This run uses the IHP SG13G2 PDK with a modified .lib file. The gates' delay, capacitance and power values were changed, so the results differ from those of the original IHP SG13G2. The other PDK files (.lef, .gds, wire RC) are unchanged.

--- config.mk ---
export PLATFORM = ihp-sg13g2
export DESIGN_NAME = shift_add_mult_32
export DESIGN_NICKNAME = d
export VERILOG_FILES = /design/src/rtl/adders_pkg.sv /design/src/rtl/RCA_32bit.sv /design/src/rtl/shift_add_mult_32.sv
export SDC_FILE = /design/constraint.sdc
export NUM_CORES = 1
export LEC_CHECK = 0
export ABC_AREA = 1
export BUFFER_PORTS_ARGS = -buffer_cell sg13g2_buf_2
export CAP_MARGIN = 20
export CORE_MARGIN = 20
export CORE_UTILIZATION = 55
export CTS_BUF_LIST = sg13g2_buf_2 sg13g2_buf_4 sg13g2_buf_8
export CTS_CLUSTER_SIZE = 6
export DETAILED_ROUTE_END_ITERATION = 6
export GPL_TIMING_DRIVEN = 0
export LIB_FILES = /design/modified/sg13g2_stdcell_typ_1p20V_25C.lib
export MAX_ROUTING_LAYER = Metal4
export PLACE_DENSITY_LB_ADDON = 0.05
export SLEW_MARGIN = 20
export SYNTH_ARGS = -nofsm -noshare
export SYNTH_HDL_FRONTEND = slang
export SYNTH_HIERARCHICAL = 1
export SYNTH_SLANG_ARGS = --single-unit
--- constraint.sdc ---
create_clock -name clk -period 7.1 [get_ports clk]
set_clock_uncertainty 0.2 [all_clocks]
set_input_delay 0.71 -clock clk [delete_from_list [all_inputs] [get_ports clk]]
set_output_delay 0.71 -clock clk [all_outputs]
set_load 0.05 [all_outputs]
--- src/rtl/adders_pkg.sv ---
// Shared definitions for the adders/ arithmetic blocks: multiplier state encoding and iteration count.
package adders_pkg;
    typedef enum logic [1:0] {
        IDLE = 2'd0,
        CALC = 2'd1,
        DONE = 2'd2
    } mult_state_t;

    localparam int MULT_ITER = 32;
    localparam int CNT_W     = $clog2(MULT_ITER);
endpackage

--- src/rtl/RCA_32bit.sv ---
// 32-bit ripple-carry adder: a chain of full adders, purely combinational.
module RCA_32bit (
    input  logic [31:0] a,
    input  logic [31:0] b,
    input  logic        c_in,
    output logic [31:0] sum,
    output logic        c_out
);
    logic [32:0] carry;

    assign carry[0] = c_in;

    for (genvar i = 0; i < 32; i++) begin : g_fa
        assign sum[i]     = a[i] ^ b[i] ^ carry[i];
        assign carry[i+1] = (a[i] & b[i]) | (carry[i] & (a[i] ^ b[i]));
    end

    assign c_out = carry[32];
endmodule

--- src/rtl/shift_add_mult_32.sv ---
// Sequential 32x32 unsigned shift-and-add multiplier built around RCA_32bit.
// One add/shift per cycle, 32 iterations, single-cycle done pulse with a registered product.
//
//   state | meaning
//   IDLE  | waiting for start; operands captured when start is seen
//   CALC  | one add-and-shift per cycle, busy high, 32 cycles
//   DONE  | product just updated, done high for this cycle only
module shift_add_mult_32
    import adders_pkg::*;
#(
    parameter int WIDTH = 32
) (
    input  logic               clk,
    input  logic               rst_n,
    input  logic               start,
    input  logic [WIDTH-1:0]   a,
    input  logic [WIDTH-1:0]   b,
    output logic               busy,
    output logic               done,
    output logic [2*WIDTH-1:0] product
);
    mult_state_t          state_q;
    logic [WIDTH-1:0]     m_q;
    logic [2*WIDTH:0]     p_q;
    logic [2*WIDTH:0]     p_next;
    logic [CNT_W-1:0]     cnt_q;
    logic [WIDTH-1:0]     sum;
    logic                 c_out;

    RCA_32bit u_rca (
        .a     (p_q[2*WIDTH-1:WIDTH]),
        .b     (m_q),
        .c_in  (1'b0),
        .sum   (sum),
        .c_out (c_out)
    );

    // p_q[64] only ever holds a transient carry; it is shifted down each cycle
    always_comb begin
        p_next = {1'b0, p_q[2*WIDTH:1]};
        if (p_q[0]) begin
            p_next = {1'b0, c_out, sum, p_q[WIDTH-1:1]};
        end
    end

    always_ff @(posedge clk or negedge rst_n) begin
        if (!rst_n) begin
            state_q <= IDLE;
            m_q     <= '0;
            p_q     <= '0;
            cnt_q   <= '0;
            busy    <= 1'b0;
            done    <= 1'b0;
            product <= '0;
        end else begin
            case (state_q)
                // DONE behaves like IDLE so a held start is taken back-to-back
                IDLE, DONE: begin
                    done <= 1'b0;
                    if (start) begin
                        m_q     <= a;
                        p_q     <= {{(WIDTH+1){1'b0}}, b};
                        cnt_q   <= '0;
                        busy    <= 1'b1;
                        state_q <= CALC;
                    end else begin
                        busy    <= 1'b0;
                        state_q <= IDLE;
                    end
                end
                CALC: begin
                    p_q   <= p_next;
                    cnt_q <= cnt_q + CNT_W'(1);
                    if (cnt_q == CNT_W'(MULT_ITER - 1)) begin
                        product <= p_next[2*WIDTH-1:0];
                        busy    <= 1'b0;
                        done    <= 1'b1;
                        state_q <= DONE;
                    end
                end
                default: begin
                    busy    <= 1'b0;
                    done    <= 1'b0;
                    state_q <= IDLE;
                end
            endcase
        end
    end
endmodule

--- ihp-sg13g2_excerpts/config.mk ---
# Excerpt of ihp-sg13g2/config.mk
# A value set with ?= is a default, which the design's own settings replace.
export DONT_USE_CELLS += \
sg13g2_lgcp_1 \
sg13g2_sighold \
sg13g2_slgcp_1 \
sg13g2_dfrbp_2
export CORE_MARGIN ?= 17.5
export PLACE_DENSITY ?= 0.65
export MIN_ROUTING_LAYER    ?= Metal2
export MAX_ROUTING_LAYER    ?= Metal5
--- ihp-sg13g2_excerpts/tech.lef ---
# Excerpt of ihp-sg13g2/lef/sg13g2_tech.lef
LAYER Metal2
  TYPE ROUTING ;
  DIRECTION VERTICAL ;
  PITCH 0.48 ;
  WIDTH 0.20 ;
END Metal2
LAYER Metal3
  TYPE ROUTING ;
  DIRECTION HORIZONTAL ;
  PITCH 0.42 ;
  WIDTH 0.20 ;
END Metal3
LAYER Metal4
  TYPE ROUTING ;
  DIRECTION VERTICAL ;
  PITCH 0.48 ;
  WIDTH 0.20 ;
END Metal4
LAYER Metal5
  TYPE ROUTING ;
  DIRECTION HORIZONTAL ;
  PITCH 0.42 ;
  WIDTH 0.20 ;
END Metal5
# Excerpt of ihp-sg13g2/lef/sg13g2_stdcell.lef
SITE CoreSite
  CLASS CORE ;
  SIZE 0.48 BY 3.78 ;
END CoreSite
--- ihp-sg13g2_excerpts/setRC.tcl ---
# Excerpt of ihp-sg13g2/setRC.tcl
# Resistance in kohm and capacitance in pF, per um of wire. Final timing uses extracted values instead.
set_layer_rc -layer Metal2 -resistance 2.53519E-03 -capacitance 1.69121E-04
set_layer_rc -layer Metal3 -resistance 1.54329E-03 -capacitance 1.82832E-04
set_layer_rc -layer Metal4 -resistance 6.31424E-04 -capacitance 1.66454E-04
set_layer_rc -layer Metal5 -resistance 6.84051E-04 -capacitance 8.57431E-05
set_wire_rc -signal -resistance 2.07259E-03 -capacitance 1.73072E-04
set_wire_rc -clock -resistance 2.48603E-03 -capacitance 1.44812E-04
--- ihp-sg13g2_excerpts/modified/cells.lib ---
/* modified .lib (not the original values) */
/* An excerpt, not the whole library; the values are the modified ones that the flow read. Cells:
   for some kinds of gate, the type with the most instances after synthesis of run 1. It also covers
   part of the worst setup path after synthesis of run 1. Delay tables are given for some arcs of
   that path, cut to the rows and columns near its slews and loads. Of an arc's conditions, only
   those that set its delay on the path are kept. The other tables are samples, cut to their first
   index points. Everything else is left out. */
/* /design/modified/sg13g2_stdcell_typ_1p20V_25C.lib (modified) */
library (sg13g2_stdcell_typ_1p20V_25C) {
  delay_model : table_lookup;
  capacitive_load_unit (1,pf);
  leakage_power_unit : "1pW";
  time_unit : "1ns";
  voltage_unit : "1V";
  nom_voltage : 1.2;
  power_lut_template (POWER_7x7ds1) {
    variable_1 : input_transition_time;
    variable_2 : total_output_net_capacitance;
  }
  lu_table_template (TIMING_DELAY_7x7ds1) {
    variable_1 : input_net_transition;
    variable_2 : total_output_net_capacitance;
  }
  power_lut_template (passive_POWER_7x1ds1) {
    variable_1 : input_transition_time;
  }
  cell (sg13g2_a22oi_1) {
    area : 10.8486;
    cell_leakage_power : 131.922;
    pin (Y) {
      direction : "output";
      function : "!((A1*A2)+(B1*B2))";
      max_capacitance : 0.3;
      timing () {
        related_pin : "A1";
        timing_sense : negative_unate;
        timing_type : combinational;
        cell_rise (TIMING_DELAY_7x7ds1) {
          index_1 ("0.0186, 0.0966");
          index_2 ("0.001, 0.0234");
          values ( \
            "0.083276, 0.285747", \
            "0.126323, 0.337038" \
          );
        }
      }
    }
    pin (A1) {
      direction : "input";
      capacitance : 0.00214149;
      rise_capacitance : 0.00212559;
      fall_capacitance : 0.00215739;
    }
    pin (A2) {
      direction : "input";
      capacitance : 0.00213603;
      rise_capacitance : 0.00217147;
      fall_capacitance : 0.00210059;
    }
    pin (B1) {
      direction : "input";
      capacitance : 0.00209613;
      rise_capacitance : 0.00219078;
      fall_capacitance : 0.00200148;
    }
    pin (B2) {
      direction : "input";
      capacitance : 0.00208062;
      rise_capacitance : 0.00212437;
      fall_capacitance : 0.00203688;
    }
  }
  cell (sg13g2_buf_2) {
    area : 9.072;
    cell_leakage_power : 121.635;
    pin (X) {
      direction : "output";
      function : "A";
      max_capacitance : 0.6;
      timing () {
        related_pin : "A";
        timing_sense : positive_unate;
        timing_type : combinational;
        cell_rise (TIMING_DELAY_7x7ds1) {
          index_1 ("0.0186, 0.0966");
          index_2 ("0.001, 0.0468");
          values ( \
            "0.0661606, 0.148918", \
            "0.11034, 0.194373" \
          );
        }
      }
    }
    pin (A) {
      direction : "input";
      capacitance : 0.00254068;
      rise_capacitance : 0.00258311;
      fall_capacitance : 0.00249825;
    }
  }
  cell (sg13g2_dfrbpq_1) {
    area : 48.9888;
    cell_leakage_power : 469.675;
    pin (Q) {
      direction : "output";
      function : "IQ";
      max_capacitance : 0.3;
      timing () {
        related_pin : "CLK";
        timing_sense : non_unate;
        timing_type : rising_edge;
        cell_fall (TIMING_DELAY_7x7ds1) {
          index_1 ("0.0186, 0.0966");
          index_2 ("0.001, 0.0234");
          values ( \
            "0.245313, 0.332498", \
            "0.305111, 0.392496" \
          );
        }
      }
    }
    pin (CLK) {
      direction : "input";
      capacitance : 0.00276968;
      rise_capacitance : 0.00296935;
      fall_capacitance : 0.00253673;
      internal_power () {
        rise_power (passive_POWER_7x1ds1) {
          index_1 ("0.0186, 0.0966, 0.174");
          values ( \
            "0.0122619, 0.0118332, 0.0118625" \
          );
        }
      }
    }
    pin (D) {
      direction : "input";
      capacitance : 0.00141962;
      rise_capacitance : 0.00140953;
      fall_capacitance : 0.00142972;
    }
    pin (RESET_B) {
      direction : "input";
      capacitance : 0.00508666;
      rise_capacitance : 0.00509659;
      fall_capacitance : 0.00507838;
    }
    ff (IQ,IQN) {
      clear : "RESET_B'";
      clocked_on : "CLK";
      next_state : "D";
    }
  }
  cell (sg13g2_inv_1) {
    area : 5.4432;
    cell_leakage_power : 61.7431;
    pin (Y) {
      direction : "output";
      function : "!(A)";
      max_capacitance : 0.3;
      timing () {
        related_pin : "A";
        timing_sense : negative_unate;
        timing_type : combinational;
        cell_rise (TIMING_DELAY_7x7ds1) {
          index_1 ("0.0186, 0.0966");
          index_2 ("0.001, 0.0234");
          values ( \
            "0.0277623, 0.114611", \
            "0.0537751, 0.171962" \
          );
        }
      }
    }
    pin (A) {
      direction : "input";
      capacitance : 0.00289612;
      rise_capacitance : 0.00294839;
      fall_capacitance : 0.00284387;
    }
  }
  cell (sg13g2_mux2_1) {
    area : 18.144;
    cell_leakage_power : 174.901;
    pin (X) {
      direction : "output";
      function : "(!S*A0)+(S*A1)";
      max_capacitance : 0.3;
      timing () {
        related_pin : "A0";
        timing_sense : positive_unate;
        timing_type : combinational;
        cell_rise (TIMING_DELAY_7x7ds1) {
          index_1 ("0.0186, 0.0966");
          index_2 ("0.001, 0.0234");
          values ( \
            "0.0793178, 0.150218", \
            "0.114972, 0.186207" \
          );
        }
      }
    }
    pin (A0) {
      direction : "input";
      capacitance : 0.002002;
      rise_capacitance : 0.00203257;
      fall_capacitance : 0.00197142;
    }
    pin (A1) {
      direction : "input";
      capacitance : 0.00207692;
      rise_capacitance : 0.00210737;
      fall_capacitance : 0.00204647;
    }
    pin (S) {
      direction : "input";
      capacitance : 0.00363622;
      rise_capacitance : 0.00366954;
      fall_capacitance : 0.0036029;
    }
  }
  cell (sg13g2_nand2_1) {
    area : 7.2576;
    cell_leakage_power : 82.0581;
    pin (Y) {
      direction : "output";
      function : "!(A*B)";
      max_capacitance : 0.3;
      timing () {
        related_pin : "B";
        timing_sense : negative_unate;
        timing_type : combinational;
        cell_rise (TIMING_DELAY_7x7ds1) {
          index_1 ("0.0186, 0.0966");
          index_2 ("0.001, 0.0234, 0.039");
          values ( \
            "0.0288622, 0.0983583, 0.145554", \
            "0.0569379, 0.145486, 0.194034" \
          );
        }
      }
      internal_power () {
        related_pin : "B";
        rise_power (POWER_7x7ds1) {
          index_1 ("0.0186, 0.0966");
          index_2 ("0.001, 0.0234, 0.039");
          values ( \
            "0.00333758, 0.00359002, 0.00354779", \
            "0.00307656, 0.0033571, 0.003366" \
          );
        }
      }
    }
    pin (A) {
      direction : "input";
      capacitance : 0.00279935;
      rise_capacitance : 0.00283981;
      fall_capacitance : 0.00275889;
    }
    pin (B) {
      direction : "input";
      capacitance : 0.00288878;
      rise_capacitance : 0.00300315;
      fall_capacitance : 0.00277439;
    }
  }
  cell (sg13g2_nand3_1) {
    area : 9.072;
    pin (Y) {
      direction : "output";
      function : "!(A*B*C)";
      max_capacitance : 0.3;
      timing () {
        related_pin : "A";
        timing_sense : negative_unate;
        timing_type : combinational;
        cell_fall (TIMING_DELAY_7x7ds1) {
          index_1 ("0.0186, 0.0966, 0.174");
          index_2 ("0.001, 0.0234, 0.039");
          values ( \
            "0.0478833, 0.196465, 0.297904", \
            "0.0756685, 0.236618, 0.338635", \
            "0.0933402, 0.275039, 0.379074" \
          );
        }
      }
    }
    pin (A) {
      direction : "input";
      capacitance : 0.00279338;
      rise_capacitance : 0.00282827;
      fall_capacitance : 0.00275849;
    }
    pin (B) {
      direction : "input";
      capacitance : 0.00291921;
      rise_capacitance : 0.00302146;
      fall_capacitance : 0.00281695;
    }
    pin (C) {
      direction : "input";
      capacitance : 0.00288979;
      rise_capacitance : 0.00300724;
      fall_capacitance : 0.00277235;
    }
  }
  cell (sg13g2_nand4_1) {
    area : 10.8864;
    pin (Y) {
      direction : "output";
      function : "!(A*B*C*D)";
      max_capacitance : 0.3;
      timing () {
        related_pin : "D";
        timing_sense : negative_unate;
        timing_type : combinational;
        cell_fall (TIMING_DELAY_7x7ds1) {
          index_1 ("0.0966, 0.174");
          index_2 ("0.001, 0.0234, 0.039");
          values ( \
            "0.118585, 0.316084, 0.450056", \
            "0.137885, 0.341645, 0.476204" \
          );
        }
      }
    }
    pin (A) {
      direction : "input";
      capacitance : 0.0027849;
      rise_capacitance : 0.0028154;
      fall_capacitance : 0.00275439;
    }
    pin (B) {
      direction : "input";
      capacitance : 0.00292003;
      rise_capacitance : 0.00301377;
      fall_capacitance : 0.00282628;
    }
    pin (C) {
      direction : "input";
      capacitance : 0.0029382;
      rise_capacitance : 0.00304427;
      fall_capacitance : 0.00283213;
    }
    pin (D) {
      direction : "input";
      capacitance : 0.00290936;
      rise_capacitance : 0.00302763;
      fall_capacitance : 0.0027911;
    }
  }
  cell (sg13g2_nor2_2) {
    area : 10.8864;
    cell_leakage_power : 144.299;
    pin (Y) {
      direction : "output";
      function : "!(A+B)";
      max_capacitance : 0.3;
      timing () {
        related_pin : "A";
        timing_sense : negative_unate;
        timing_type : combinational;
        cell_rise (TIMING_DELAY_7x7ds1) {
          index_1 ("0.0186, 0.0966, 0.174");
          index_2 ("0.001, 0.0234, 0.039");
          values ( \
            "0.0716982, 0.193289, 0.275839", \
            "0.114165, 0.249154, 0.333153", \
            "0.135755, 0.292529, 0.381427" \
          );
        }
      }
    }
    pin (A) {
      direction : "input";
      capacitance : 0.00487479;
      rise_capacitance : 0.00483638;
      fall_capacitance : 0.00491319;
    }
    pin (B) {
      direction : "input";
      capacitance : 0.00470763;
      rise_capacitance : 0.00483094;
      fall_capacitance : 0.00458431;
    }
  }
  cell (sg13g2_o21ai_1) {
    area : 9.072;
    cell_leakage_power : 140.57;
    pin (Y) {
      direction : "output";
      function : "!((A1+A2)*B1)";
      max_capacitance : 0.3;
      timing () {
        related_pin : "B1";
        timing_sense : negative_unate;
        timing_type : combinational;
        when : "(!A1 * A2)";
        cell_rise (TIMING_DELAY_7x7ds1) {
          index_1 ("0.0186, 0.0966");
          index_2 ("0.001, 0.0234");
          values ( \
            "0.0272598, 0.108018", \
            "0.0519917, 0.153146" \
          );
        }
      }
      internal_power () {
        related_pin : "B1";
        rise_power (POWER_7x7ds1) {
          index_1 ("0.0186, 0.0966");
          index_2 ("0.001, 0.0234, 0.039");
          values ( \
            "0.00274456, 0.00357685, 0.00356449", \
            "0.00249601, 0.00319434, 0.0032575" \
          );
        }
      }
    }
    pin (A1) {
      direction : "input";
      capacitance : 0.00279839;
      rise_capacitance : 0.00287527;
      fall_capacitance : 0.0027215;
    }
    pin (A2) {
      direction : "input";
      capacitance : 0.0027727;
      rise_capacitance : 0.00292786;
      fall_capacitance : 0.00261754;
    }
    pin (B1) {
      direction : "input";
      capacitance : 0.00266399;
      rise_capacitance : 0.00273868;
      fall_capacitance : 0.0025893;
    }
  }
  cell (sg13g2_tielo) {
    area : 7.2576;
    cell_leakage_power : 35.2873;
    pin (L_LO) {
      direction : "output";
      function : "0";
    }
  }
  cell (sg13g2_xor2_1) {
    area : 14.5152;
    cell_leakage_power : 112.738;
    pin (X) {
      direction : "output";
      function : "(A^B)";
      max_capacitance : 0.3;
      timing () {
        related_pin : "A";
        timing_sense : positive_unate;
        timing_type : combinational;
        when : "!B";
        cell_fall (TIMING_DELAY_7x7ds1) {
          index_1 ("0.0186, 0.0966, 0.174");
          index_2 ("0.001, 0.0234");
          values ( \
            "0.106065, 0.18052", \
            "0.141064, 0.216746", \
            "0.164588, 0.242367" \
          );
        }
      }
    }
    pin (A) {
      direction : "input";
      capacitance : 0.0053431;
      rise_capacitance : 0.00540669;
      fall_capacitance : 0.0052795;
    }
    pin (B) {
      direction : "input";
      capacitance : 0.00477612;
      rise_capacitance : 0.0048516;
      fall_capacitance : 0.00470064;
    }
  }
}
The following results are with the modified .lib, not the original.
* The excerpt's cells in the synthesized netlist of run 1
** Cells by type
- nand2_1 :: number 252, total area 1828.9 um^2
- dfrbpq_1 :: number 167, total area 8181.1 um^2
- o21ai_1 :: number 136, total area 1233.8 um^2
- inv_1 :: number 90, total area 489.9 um^2
- nand4_1 :: number 66, total area 718.5 um^2
- xor2_1 :: number 61, total area 885.4 um^2
- mux2_1 :: number 33, total area 598.8 um^2
- buf_2 :: number 29, total area 263.1 um^2
- a22oi_1 :: number 14, total area 151.9 um^2
- nand3_1 :: number 7, total area 63.5 um^2
- nor2_2 :: number 1, total area 10.9 um^2
- tielo :: number 1, total area 7.3 um^2
- other types (10) :: number 102, total area 1404.3 um^2
- all cells :: number 959, total area 15837.4 um^2

* Slew, load and delay along the worst setup path after synthesis of run 1
No wires, ideal clock.
** Start of the path
- Path kind :: register to register
- Clock arrival at the launching flip-flop :: 0.0000 ns
** Arc by arc
- dfrbpq_1 :: arc CLK->Q, edges rise->fall, input slew 0.0000 ns, output load 0.0109 pF, arc delay 0.2695 ns, output arrival 0.2695 ns
- xor2_1 :: arc A->X, edges fall->fall, input slew 0.0681 ns, output load 0.0106 pF, arc delay 0.1605 ns, output arrival 0.4300 ns
- nand2_2 :: arc B->Y, edges fall->rise, input slew 0.1075 ns, output load 0.0055 pF, arc delay 0.0645 ns, output arrival 0.4945 ns
- nand2_2 :: arc A->Y, edges rise->fall, input slew 0.0452 ns, output load 0.0100 pF, arc delay 0.0612 ns, output arrival 0.5557 ns
- nand2_2 :: arc A->Y, edges fall->rise, input slew 0.0506 ns, output load 0.0055 pF, arc delay 0.0388 ns, output arrival 0.5944 ns
- nand2_2 :: arc A->Y, edges rise->fall, input slew 0.0452 ns, output load 0.0100 pF, arc delay 0.0612 ns, output arrival 0.6556 ns
- nand2_2 :: arc A->Y, edges fall->rise, input slew 0.0506 ns, output load 0.0055 pF, arc delay 0.0388 ns, output arrival 0.6944 ns
- nand2_2 :: arc A->Y, edges rise->fall, input slew 0.0452 ns, output load 0.0100 pF, arc delay 0.0612 ns, output arrival 0.7556 ns
- nand2_2 :: arc A->Y, edges fall->rise, input slew 0.0506 ns, output load 0.0055 pF, arc delay 0.0388 ns, output arrival 0.7943 ns
- nand2_2 :: arc A->Y, edges rise->fall, input slew 0.0452 ns, output load 0.0100 pF, arc delay 0.0612 ns, output arrival 0.8556 ns
- nand2_2 :: arc A->Y, edges fall->rise, input slew 0.0506 ns, output load 0.0055 pF, arc delay 0.0388 ns, output arrival 0.8943 ns
- nand2_2 :: arc A->Y, edges rise->fall, input slew 0.0452 ns, output load 0.0100 pF, arc delay 0.0612 ns, output arrival 0.9555 ns
- [43 not listed]
- nand2_2 :: arc A->Y, edges rise->fall, input slew 0.0452 ns, output load 0.0100 pF, arc delay 0.0612 ns, output arrival 3.1544 ns
- nand2_2 :: arc A->Y, edges fall->rise, input slew 0.0506 ns, output load 0.0055 pF, arc delay 0.0388 ns, output arrival 3.1932 ns
- nand2_2 :: arc A->Y, edges rise->fall, input slew 0.0452 ns, output load 0.0100 pF, arc delay 0.0612 ns, output arrival 3.2544 ns
- nand2_2 :: arc A->Y, edges fall->rise, input slew 0.0506 ns, output load 0.0055 pF, arc delay 0.0388 ns, output arrival 3.2932 ns
- nand2_2 :: arc A->Y, edges rise->fall, input slew 0.0452 ns, output load 0.0100 pF, arc delay 0.0612 ns, output arrival 3.3544 ns
- nand2_2 :: arc A->Y, edges fall->rise, input slew 0.0506 ns, output load 0.0083 pF, arc delay 0.0439 ns, output arrival 3.3982 ns
- nand3_1 :: arc A->Y, edges rise->fall, input slew 0.0510 ns, output load 0.0028 pF, arc delay 0.0716 ns, output arrival 3.4698 ns
- nand2_1 :: arc B->Y, edges fall->rise, input slew 0.0610 ns, output load 0.0030 pF, arc delay 0.0513 ns, output arrival 3.5211 ns
- nand2_1 :: arc B->Y, edges rise->fall, input slew 0.0373 ns, output load 0.0026 pF, arc delay 0.0521 ns, output arrival 3.5732 ns
- o21ai_1 :: arc B1->Y, edges fall->rise, input slew 0.0432 ns, output load 0.0059 pF, arc delay 0.0540 ns, output arrival 3.6272 ns
- nand4_1 :: arc D->Y, edges rise->fall, input slew 0.1043 ns, output load 0.0028 pF, arc delay 0.1361 ns, output arrival 3.7632 ns
- nand2_1 :: arc A->Y, edges fall->rise, input slew 0.0802 ns, output load 0.0014 pF, arc delay 0.0444 ns, output arrival 3.8077 ns
** End of the path
- Arrival time :: 3.8077 ns
- Required time :: 6.7089 ns
- Setup slack :: 2.9012 ns

The following results are with the modified .lib, not the original.
==> out/metrics.cfg, run 1 <==
[cts]
htreeDepth = 5
clk_latency_ns = 0.37
cts_resized = 0
cts_setup_buffers = 0
clock-sinks = 167
holdBufCountCts = 0
cts_buffers = 49
ctsLongestPathBuffers = 3
cts_root_buffer = buf_8
clk_pin_slew_ns = 0.03
cts_tree = built

[setup_path]
crit_type = reg -> reg
crit_top_cell = nand2_2
setup.worst_path.start_class = flip-flop
endpoint_kind = flip-flop
cp.arrival_ns = 4.69
crit_path_top_delay_cell = dfrbpq_1
path_delay_family = simple AND/OR/NAND/NOR gates
path_depth = 66
r2r_slack_ns = 2.38
critPathRequiredTime_ns = 7.07
r2r-end = product[62]
crit_fanout = 3
worstRegToRegCells = 66
r2r_start = p_q[33]
cp_num_buf_inv = 0
cp_slowest_stage_delay_ns = 0.31

[route]
final_antenna_net_count = 0
highest_layer = Metal4
firstDrtPassIters = 4
wl_um = 33300
wl_metal2_um = 16600
vias_per_cell = 5.89
vias = 7276
drt_iter0_markers = 329
drc = 0
metal3_wirelength_um = 15800
wl_per_cell_um = 26.9
wl_metal4_um = 849

[hold_path]
hp-class = reg -> reg
holdPathStages = 2
min_from = product[7]
holdPathEnd = product[7]

[placed_design]
gp_congestion = 0.672
hpwl_um = 26100
port_buffers = 132

[flow_run]
drv_cap = 0

[floorplanning]
die_w_um = 210
pin_count = 133
core_um2 = 28200
rows = 44
die_h_um = 210
dieArea_um2 = 44000
tapCellCount = 0
initial_core_util_pct = 56.2

[run_status]
violations = fanout limit
outcome = finished, violations left

[timing]
setup_tns_ns = 0
rsz0062_at_grt = false
hold_violations = 0
setup_viol = 0
max_freq_ghz = 0.212
worst_pin_slew_ns = 0.484
period_share_pct = 66.5
drv_fanout = 1
slew_violations = 0
period_needed_ns = 4.72
slew_headroom_pct = 80.7

[synthesis]
ys_types = 22
synthCells = 959
synth_ff_type = dfrbpq_1
synthSimpleGateAreaFrac_pct = 20.9
synthMuxAreaShare_pct = 3.78
ys_seq_elements = 167
synthXorXnorAreaFrac_pct = 5.68
syn_avg_cell_area_um2 = 16.5
synth_compound_area_share_pct = 8.75
syn_area_um2 = 15800
synth_comb_area_leader = simple AND/OR/NAND/NOR gates
ys_seq_area_share_pct = 51.7
ys_warn_count = 4

[grt]
antenna_found_initial = 0
grt_overflow_total = 0
grt_max_degree = 17
grt_pass1_wl_um = 51700
grt_pass1_vias = 7715
grt_usage_pct = 14.1

[power_and_ir_drop]
powerDensity_nw_per_um2 = 276
p_leak_nw = 498
ir_drop_uv = 9380
power_mw = 5.20

[finish]
final_layout_size_suffix_gt1_share_pct = 24.2
final_common_cell = nand2_1
n_fill_cell = 1396
layout_common_cells = 252 x nand2_1, 167 x dfrbpq_1, 161 x buf_2
final_nets = 1298
syn2layout_area_growth_pct = 19.2
diodes = 0

routing by layer:
layer / track usage (%) / vias up
Metal1: - / 3799
Metal5: - / -
Metal4: 0.0100 / 0
Metal2: 23.9 / 3308
Metal3: 17.4 / 169
cell families (layout without fill, tap and decap cells):
group,after synthesis,after routing
compound gates,150,150
xor+xnor,62,62
buf+inv,156,432
flops,167,167
mux,33,33
other cells,1,2
simple gates,390,390
worst reg2reg max path, delay by kind of cell (launching register included):
kind / cells / stage delay [ns]
DFF: 1 / 0.31
AOI/OAI and AO/OA: 1 / 0.08
and+or+nand+nor: 64 / 3.76
xor gates and xnor gates: 1 / 0.18
per-stage QoR:
stage	area, µm²	cells	util [%]	worst slack, ns	hold WS (ns)
CTS	18900	1236	67.0	2.38	0.233
global placement	17000	1092	60.5	2.52	0.214
floorplan	15800	960	-	2.90	0.202
detailed placement	17700	1180	62.7	2.42	0.217
finish	18900	1236	67.0	2.38	0.226
global route	18900	1236	67.0	1.85	0.253
synthesized netlist by cell type (2+ instances only):
master    instances  area, µm²
buf_1            11       79.8
buf_2            29        263
nand4_1          66        719
o21ai_1         136       1230
dfrbpq_1        167       8180
inv_4             2       21.8
nand2b_1          2       18.1
inv_1            90        490
buf_8             8        189
buf_16            6        272
mux2_1           33        599
nand3_1           7       63.5
a22oi_1          14        152
nand2_1         252       1830
xor2_1           61        885
inv_2             2       14.5
nand2_2          62        675
buf_4             7        102
area by class of cell:
type / instances / area (µm²) / share of cell area [%]
clock buffer: 49 / 1160 / 6.12
tie: 2 / 14.5 / 0.0769
buffer: 61 / 905 / 4.80
inverter: 95 / 544 / 2.88
multi-input combinational: 635 / 6200 / 32.8
sequential: 167 / 8180 / 43.3
clock inverter: 7 / 38.1 / 0.202
timing repair buffer: 220 / 1840 / 9.73
report_power, final:
group	total, mW	switching, mW	internal [mW]
Clock	0.878	0.278	0.600
Combinational	2.06	1.08	0.974
Sequential	2.27	0.182	2.09
Total	5.20	1.54	3.66
state kept, by name, indices dropped and copies added (netlist names):
register	cells
done	1
p_q	64
m_q	32
state_q	1
product	64
cnt_q	5
worst max-delay path by stage:
stage,startpoint,to,slack [ns]
global placement,p_q[33],product[62],2.52
global route,p_q[33],product[62],1.85
CTS,p_q[33],product[62],2.38
floorplan,p_q[33],product[62],2.90
detailed placement,p_q[33],product[62],2.42
finish,p_q[33],product[62],2.38
No activity file was read; power rests on OpenSTA's default activity.
==> run 2, diff against run 1 <==
Settings changed: ABC_AREA 1 to 0, CORE_UTILIZATION 55 to 53.
Clock period 7.1 ns to 3.95 ns, I/O delays scaled along.
The following results are with the modified .lib, not the original.
==> out/metrics.cfg, run 2 <==
[placed_design]
port_buffers = 132  ; unchanged
dp_slack_ns = -0.0263  ; -2.45 ns
placed_cells = 1016  ; -14%
gp_congestion = 0.681  ; +1.3%
hpwl_um = 24600  ; -5.7%

[timing]
setup_viol = 0  ; unchanged
drv_fanout = 1  ; unchanged
slew_headroom_pct = 74.3  ; -6.5 points
slew_violations = 0  ; unchanged
max_freq_ghz = 0.268  ; +26%
fin_ws_ns = 0.218  ; -2.16 ns
hold_violations = 0  ; unchanged
period_share_pct = 94.5  ; +28 points
worst_pin_slew_ns = 0.645  ; +0.162 ns
period_needed_ns = 3.73  ; -0.987 ns

[route]
vias_per_cell = 6.40  ; +8.8%
firstDrtPassIters = 5  ; +1
wl_per_cell_um = 29.8  ; +11%
vias = 6916  ; -4.9%
wl_um = 32200  ; -3.2%
final_antenna_net_count = 0  ; unchanged
drt_iter0_markers = 388  ; +18%
drc = 0  ; unchanged

[grt]
antenna_found_initial = 0  ; unchanged
grt_max_degree = 17  ; unchanged
grt_pass1_vias = 7286  ; -5.6%
grt_pass1_wl_um = 50000  ; -3.3%
grt_overflow_total = 0  ; unchanged
grt_usage_pct = 12.9  ; -1.2 points

[synthesis]
ys_seq_elements = 167  ; unchanged
yosysMostFrequentCell = mux2_1
synth_ff_type = dfrbpq_1
syn_area_um2 = 16300  ; +2.9%
ys_types = 36  ; +64%
netlist_top_cells_count = 195 x mux2_1, 167 x dfrbpq_1, 95 x nand2_1, 48 x nand3_1, 41 x xnor2_1
yosys.area.top_type_share_pct = 50.2  ; -1.5 points
synthCells = 815  ; -15%
ys_seq_area_share_pct = 50.2  ; -1.5 points
netlist_top_cells_area = dfrbpq_1 50%, mux2_1 22%, nand2_1 4.2%, xnor2_1 3.7%, nand3_1 2.7%
netlist.top_cell.by_area = dfrbpq_1
ys_warn_count = 4  ; unchanged
syn_avg_cell_area_um2 = 20.0  ; +21%

[setup_path]
endpoint_kind = flip-flop
critPathRequiredTime_ns = 3.93  ; -3.14 ns
setup.worst_path.start_class = flip-flop
crit_type = reg -> reg
cp.arrival_ns = 3.71  ; -0.98 ns
crit_fanout = 8  ; +5

[floorplanning]
core_um2 = 29800  ; +5.7%
rows = 45  ; +2.3%
tapCellCount = 0  ; unchanged
die_w_um = 215  ; +2.7%
die_h_um = 215  ; +2.7%
initial_core_util_pct = 54.7  ; -1.5 points
pin_count = 133  ; unchanged
dieArea_um2 = 46400  ; +5.5%

[run_status]
violations = fanout limit
outcome = finished, violations left

[cts]
ctsLongestPathBuffers = 3  ; unchanged
cts_root_buffer = buf_8
clk_latency_ns = 0.37  ; about the same
cts_buffers = 49  ; unchanged
clock-sinks = 167  ; unchanged
htreeDepth = 5  ; unchanged
cts_tree = built
clk_pin_slew_ns = 0.03  ; about the same
holdBufCountCts = 0  ; unchanged

[power_and_ir_drop]
power_mw = 9.61  ; +85%
powerDensity_nw_per_um2 = 498  ; +81%
p_leak_nw = 532  ; +6.8%
ir_drop_uv = 14900  ; +59%

[finish]
layout_common_cells = 195 x mux2_1, 167 x dfrbpq_1, 143 x buf_2
final_common_cell = mux2_1
final_util_pct = 64.7  ; -2.3 points
final_cells = 1080  ; -13%
final_nets = 1142  ; -12%
syn2layout_area_growth_pct = 18.2
final_layout_size_suffix_gt1_share_pct = 19.6  ; -4.6 points
diodes = 0  ; unchanged
largest_registers = p_q x64, product x64, m_q x32

[flow_run]
drv_cap = 0  ; unchanged

[hold_path]
hp-class = in -> reg

[run 2: stage by stage]
stage	cell area [µm²]	hold slack, ns	setup TNS (ns)
floorplan	16300	0.219	0
global placement	17500	0.232	0
detailed placement	18000	0.233	-0.0263
CTS	19200	0.0166	0
global route	19300	0.00795	-0.0245
finish	19300	0.0432	0
[run 2: worst paths after layout]
path,end,from,cells after the start,slack (ns)
max,product[62],p_q[43],16,0.22
min,m_q[24],a[24],2,0.04
max reg2reg,product[62],p_q[43],16,0.22
min reg2reg,product[49],product[49],1,0.24
max in group asynchronous,p_q[18],rst_n,5,2.22
min in group asynchronous,cnt_q[3],rst_n,3,0.62
[run 2: layout make-up]
| cell class | instances | area, µm² |
|---|---|---|
| fill | 1452 | 10500 |
| sequential | 167 | 8180 |
| multi-input combinational | 588 | 7430 |
| timing repair buffer | 207 | 1750 |
| clock buffer | 49 | 1160 |
| buffer | 42 | 606 |
| inverter | 17 | 92.5 |
| clock inverter | 7 | 38.1 |
| tie | 3 | 21.8 |
[run 2: cell families after synthesis]
family	after synthesis	synth area share (%)
xor+xnor	63	5.61
mux	195	21.7
other cells	1	0.0445
simple gates	247	13.0
compound gates	83	5.20
buf+inv	59	4.28
flops	167	50.2
[run 2: critical path: stages (launching register included)]
cell,delay [ns]
dfrbpq_1,0.30
buf_1,0.20
xor2_1,0.24
nand4_1,0.23
nor4_2,0.29
a221oi_1,0.20
buf_4,0.16
a21o_1,0.23
a221oi_1,0.22
buf_2,0.16
nor4_1,0.08
or4_1,0.41
o21ai_1,0.13
nand2_1,0.09
xnor2_1,0.12
mux2_1,0.14
mux2_1,0.12
[run 2: what timing repair did]
action | CTS | global route
gates resized for setup | 0 | 2
pin swaps | 1 | 3
endpoints found under the setup margin | 2 | 12
cloned | 0 | 0
setup buffers | 2 | 6
[run 2: routing by layer]
| layer | up-vias | track usage (%) | wire length [µm] |
|---|---|---|---|
| Metal3 | 174 | 15.1 | 14400 |
| Metal2 | 3226 | 22.9 | 17000 |
| Metal1 | 3516 | - | - |
| Metal4 | 0 | 0.0960 | 795 |
| Metal5 | - | - | 0 |
[run 2: report_power, final]
| part | internal, mW | switching (mW) |
|---|---|---|
| registers | 3.78 | 0.429 |
| logic | 2.09 | 1.72 |
| clock network | 1.08 | 0.506 |
==> run 3, diff against run 2 <==
Settings changed: CELL_PAD_IN_SITES_DETAIL_PLACEMENT from default to 0, CELL_PAD_IN_SITES_GLOBAL_PLACEMENT from default to 1, CORE_UTILIZATION 53 to 44.
The following results are with the modified .lib, not the original.
==> out/metrics.cfg, run 3 (same netlist as run 2, synthesis figures left out) <==
[grt]
grt_pass1_wl_um = 51900  ; +3.8%
grt_overflow_total = 0  ; unchanged
grt_pass1_vias = 7362  ; +1.0%
grt_max_degree = 17  ; unchanged
grt_usage_pct = 11.4  ; -1.5 points
antenna_found_initial = 0  ; unchanged

[cts]
clk_pin_slew_ns = 0.03  ; about the same
ctsLongestPathBuffers = 3  ; unchanged
cts_buffers = 49  ; unchanged
holdBufCountCts = 0  ; unchanged
cts_root_buffer = buf_8
htreeDepth = 5  ; unchanged
clock-sinks = 167  ; unchanged
cts_tree = built
clk_latency_ns = 0.37  ; about the same

[setup_path]
r2r-end = product[62]
cp_slowest_stage_delay_ns = 0.36  ; -0.05 ns
critPathRequiredTime_ns = 3.93  ; about the same
endpoint_kind = flip-flop
r2r_slack_ns = 0.30  ; +0.09 ns
r2r_start = p_q[43]
setup.worst_path.start_class = flip-flop
path_delay_family = simple AND/OR/NAND/NOR gates
worstRegToRegCells = 17  ; +1
path_cells = buf_1 -> xor2_1 -> nand4_1 -> nor4_2 -> a221oi_1 -> buf_2 -> a21o_1 -> a221oi_1 -> buf_2 -> nor4_2 -> or4_1 -> buf_1 -> nand2_1 -> nand2_1 -> xnor2_1 -> mux2_1 -> mux2_1
cp_num_buf_inv = 4  ; +1
crit_path_top_delay_cell = or4_1
crit_type = reg -> reg
cp.arrival_ns = 3.62  ; -0.09 ns
crit_fanout = 8  ; unchanged

[timing]
slew_headroom_pct = 73.2  ; -1.1 points
setup_viol = 0  ; unchanged
period_needed_ns = 3.65  ; -0.0859 ns
max_freq_ghz = 0.274  ; +2.4%
hold_violations = 0  ; unchanged
rsz0062_at_grt = false
worst_pin_slew_ns = 0.672  ; +0.0269 ns
whs_ns = 0.0502  ; +0.00697 ns
slew_violations = 0  ; unchanged
drv_fanout = 1  ; unchanged
period_share_pct = 92.3  ; -2.2 points
setup_tns_ns = 0  ; unchanged

[power_and_ir_drop]
ir_drop_uv = 6570  ; -56%
p_leak_nw = 774  ; +46%
switching_power_mw = 2.63  ; -0.79%
p_seq_share_pct = 43.9  ; about the same
comb_power_share_pct = 39.6  ; about the same
p_int_mw = 6.94  ; -0.11%
p_sw_share_pct = 27.5  ; -0.14 points
powerDensity_nw_per_um2 = 497  ; -0.33%
clkPwrFrac_pct = 16.5  ; about the same

[floorplanning]
initial_core_util_pct = 44.9  ; -9.8 points
die_w_um = 232  ; +7.9%
die_h_um = 232  ; +7.9%
rows = 50  ; +11%
dieArea_um2 = 54100  ; +17%
core_um2 = 36300  ; +22%
pin_count = 133  ; unchanged
tapCellCount = 0  ; unchanged

[route]
metal3_wirelength_um = 15100  ; +4.9%
drt_iter0_markers = 313  ; -19%
final_antenna_net_count = 0  ; unchanged
wl_metal4_um = 376  ; -53%
wl_um = 33600  ; +4.3%
drc = 0  ; unchanged
vias = 6680  ; -3.4%
wl_metal2_um = 18100  ; +6.4%
firstDrtPassIters = 4  ; -1
wl_per_cell_um = 31.0  ; +4.1%
vias_per_cell = 6.17  ; -3.6%

[hold_path]
holdPathEnd = m_q[23]
holdPathStages = 2  ; unchanged
min_from = a[23]
hp-class = in -> reg

[finish]
final_layout_size_suffix_gt1_share_pct = 19.4  ; -0.22 points
final_util_pct = 53.1  ; -12 points
largest_registers = p_q x64, product x64, m_q x32
diodes = 0  ; unchanged
multi_input_area_um2 = 7430  ; unchanged
final_nets = 1144  ; +0.18%
final_common_cell = mux2_1
seq_area_um2 = 8180  ; unchanged
n_fill_cell = 2000  ; +38%
syn2layout_area_growth_pct = 18.3  ; about the same
layout_common_cells = 195 x mux2_1, 167 x dfrbpq_1, 143 x buf_2

[placed_design]
gp_congestion = 0.667  ; -2.0%
hpwl_um = 26000  ; +5.6%
port_buffers = 132  ; unchanged

[run_status]
violations = fanout limit
outcome = finished, violations left

[flow_run]
drv_cap = 0  ; unchanged

## run 3: cell count changes in the layout (fill, tap and decap cells not counted), sizes merged
| cell | before | now |
|---|---|---|
| buf | 298 | 300 |
## run 3: layout make-up
cell class / count / area share (%)
buffer: 42 / 3.14
clock buffer: 49 / 5.99
clock inverter: 7 / 0.198
inverter: 17 / 0.480
multi-input combinational: 588 / 38.5
sequential: 167 / 42.4
tie: 3 / 0.113
timing repair buffer: 209 / 9.13
## run 3: timing repair
item                                    CTS  global route
endpoints found under the setup margin    1            12
resized for setup                         0             1
pin swaps                                 1             4
setup buffers                             0             6
## run 3: stage by stage
step                      cells  cell area, µm²  power [mW]  worst slack, ns
after detailed placement   1020           18000        8.01           0.0138
final                      1082           19300        9.58            0.304
after global routing       1082           19300        10.1           0.0107
after CTS                  1076           19200        9.61          0.00134
after floorplan             817           16300        7.04            0.769
after global placement      949           17500        7.85            0.148
## run 3: worst max-delay path by stage
| stage | from | endpoint | slack, ns | cells past startpoint |
|---|---|---|---|---|
| floorplan | p_q[37] | product[62] | 0.77 | 13 |
| global placement | p_q[43] | product[62] | 0.15 | 13 |
| detailed placement | p_q[43] | product[62] | 0.01 | 14 |
| CTS | p_q[43] | product[62] | 0.001 | 14 |
| global route | p_q[43] | p_q[62] | 0.01 | 18 |
| finish | p_q[43] | product[62] | 0.30 | 17 |
## run 3: metal layers
metal | part of all wire, % | vias up | track usage [%]
Metal5 | 0 | - | -
Metal4 | 1.1 | 0 | 0
Metal3 | 45 | 67 | 13.5
Metal2 | 54 | 3101 | 20.2
Metal1 | - | 3512 | -
## run 3: worst reg2reg max path: stages, from the launching register on
cell	delay [ns]
dfrbpq_1	0.31
buf_1	0.20
xor2_1	0.21
nand4_1	0.23
nor4_2	0.29
a221oi_1	0.19
buf_2	0.18
a21o_1	0.22
a221oi_1	0.22
buf_2	0.16
nor4_2	0.07
or4_1	0.36
buf_1	0.13
nand2_1	0.05
nand2_1	0.07
xnor2_1	0.12
mux2_1	0.14
mux2_1	0.12
## run 3: power groups by stage
| stage | sequential (mW) | combinational (mW) | clock (mW) |
|---|---|---|---|
| 3_5_place_dp | 4.23 | 3.78 | 0 |
| 2_1_floorplan | 4.52 | 2.51 | 0 |
| 4_1_cts | 4.21 | 3.80 | 1.60 |
| 3_3_place_gp | 4.24 | 3.61 | 0 |
| 6_report | 4.21 | 3.79 | 1.58 |
| 5_1_grt | 4.30 | 4.13 | 1.67 |
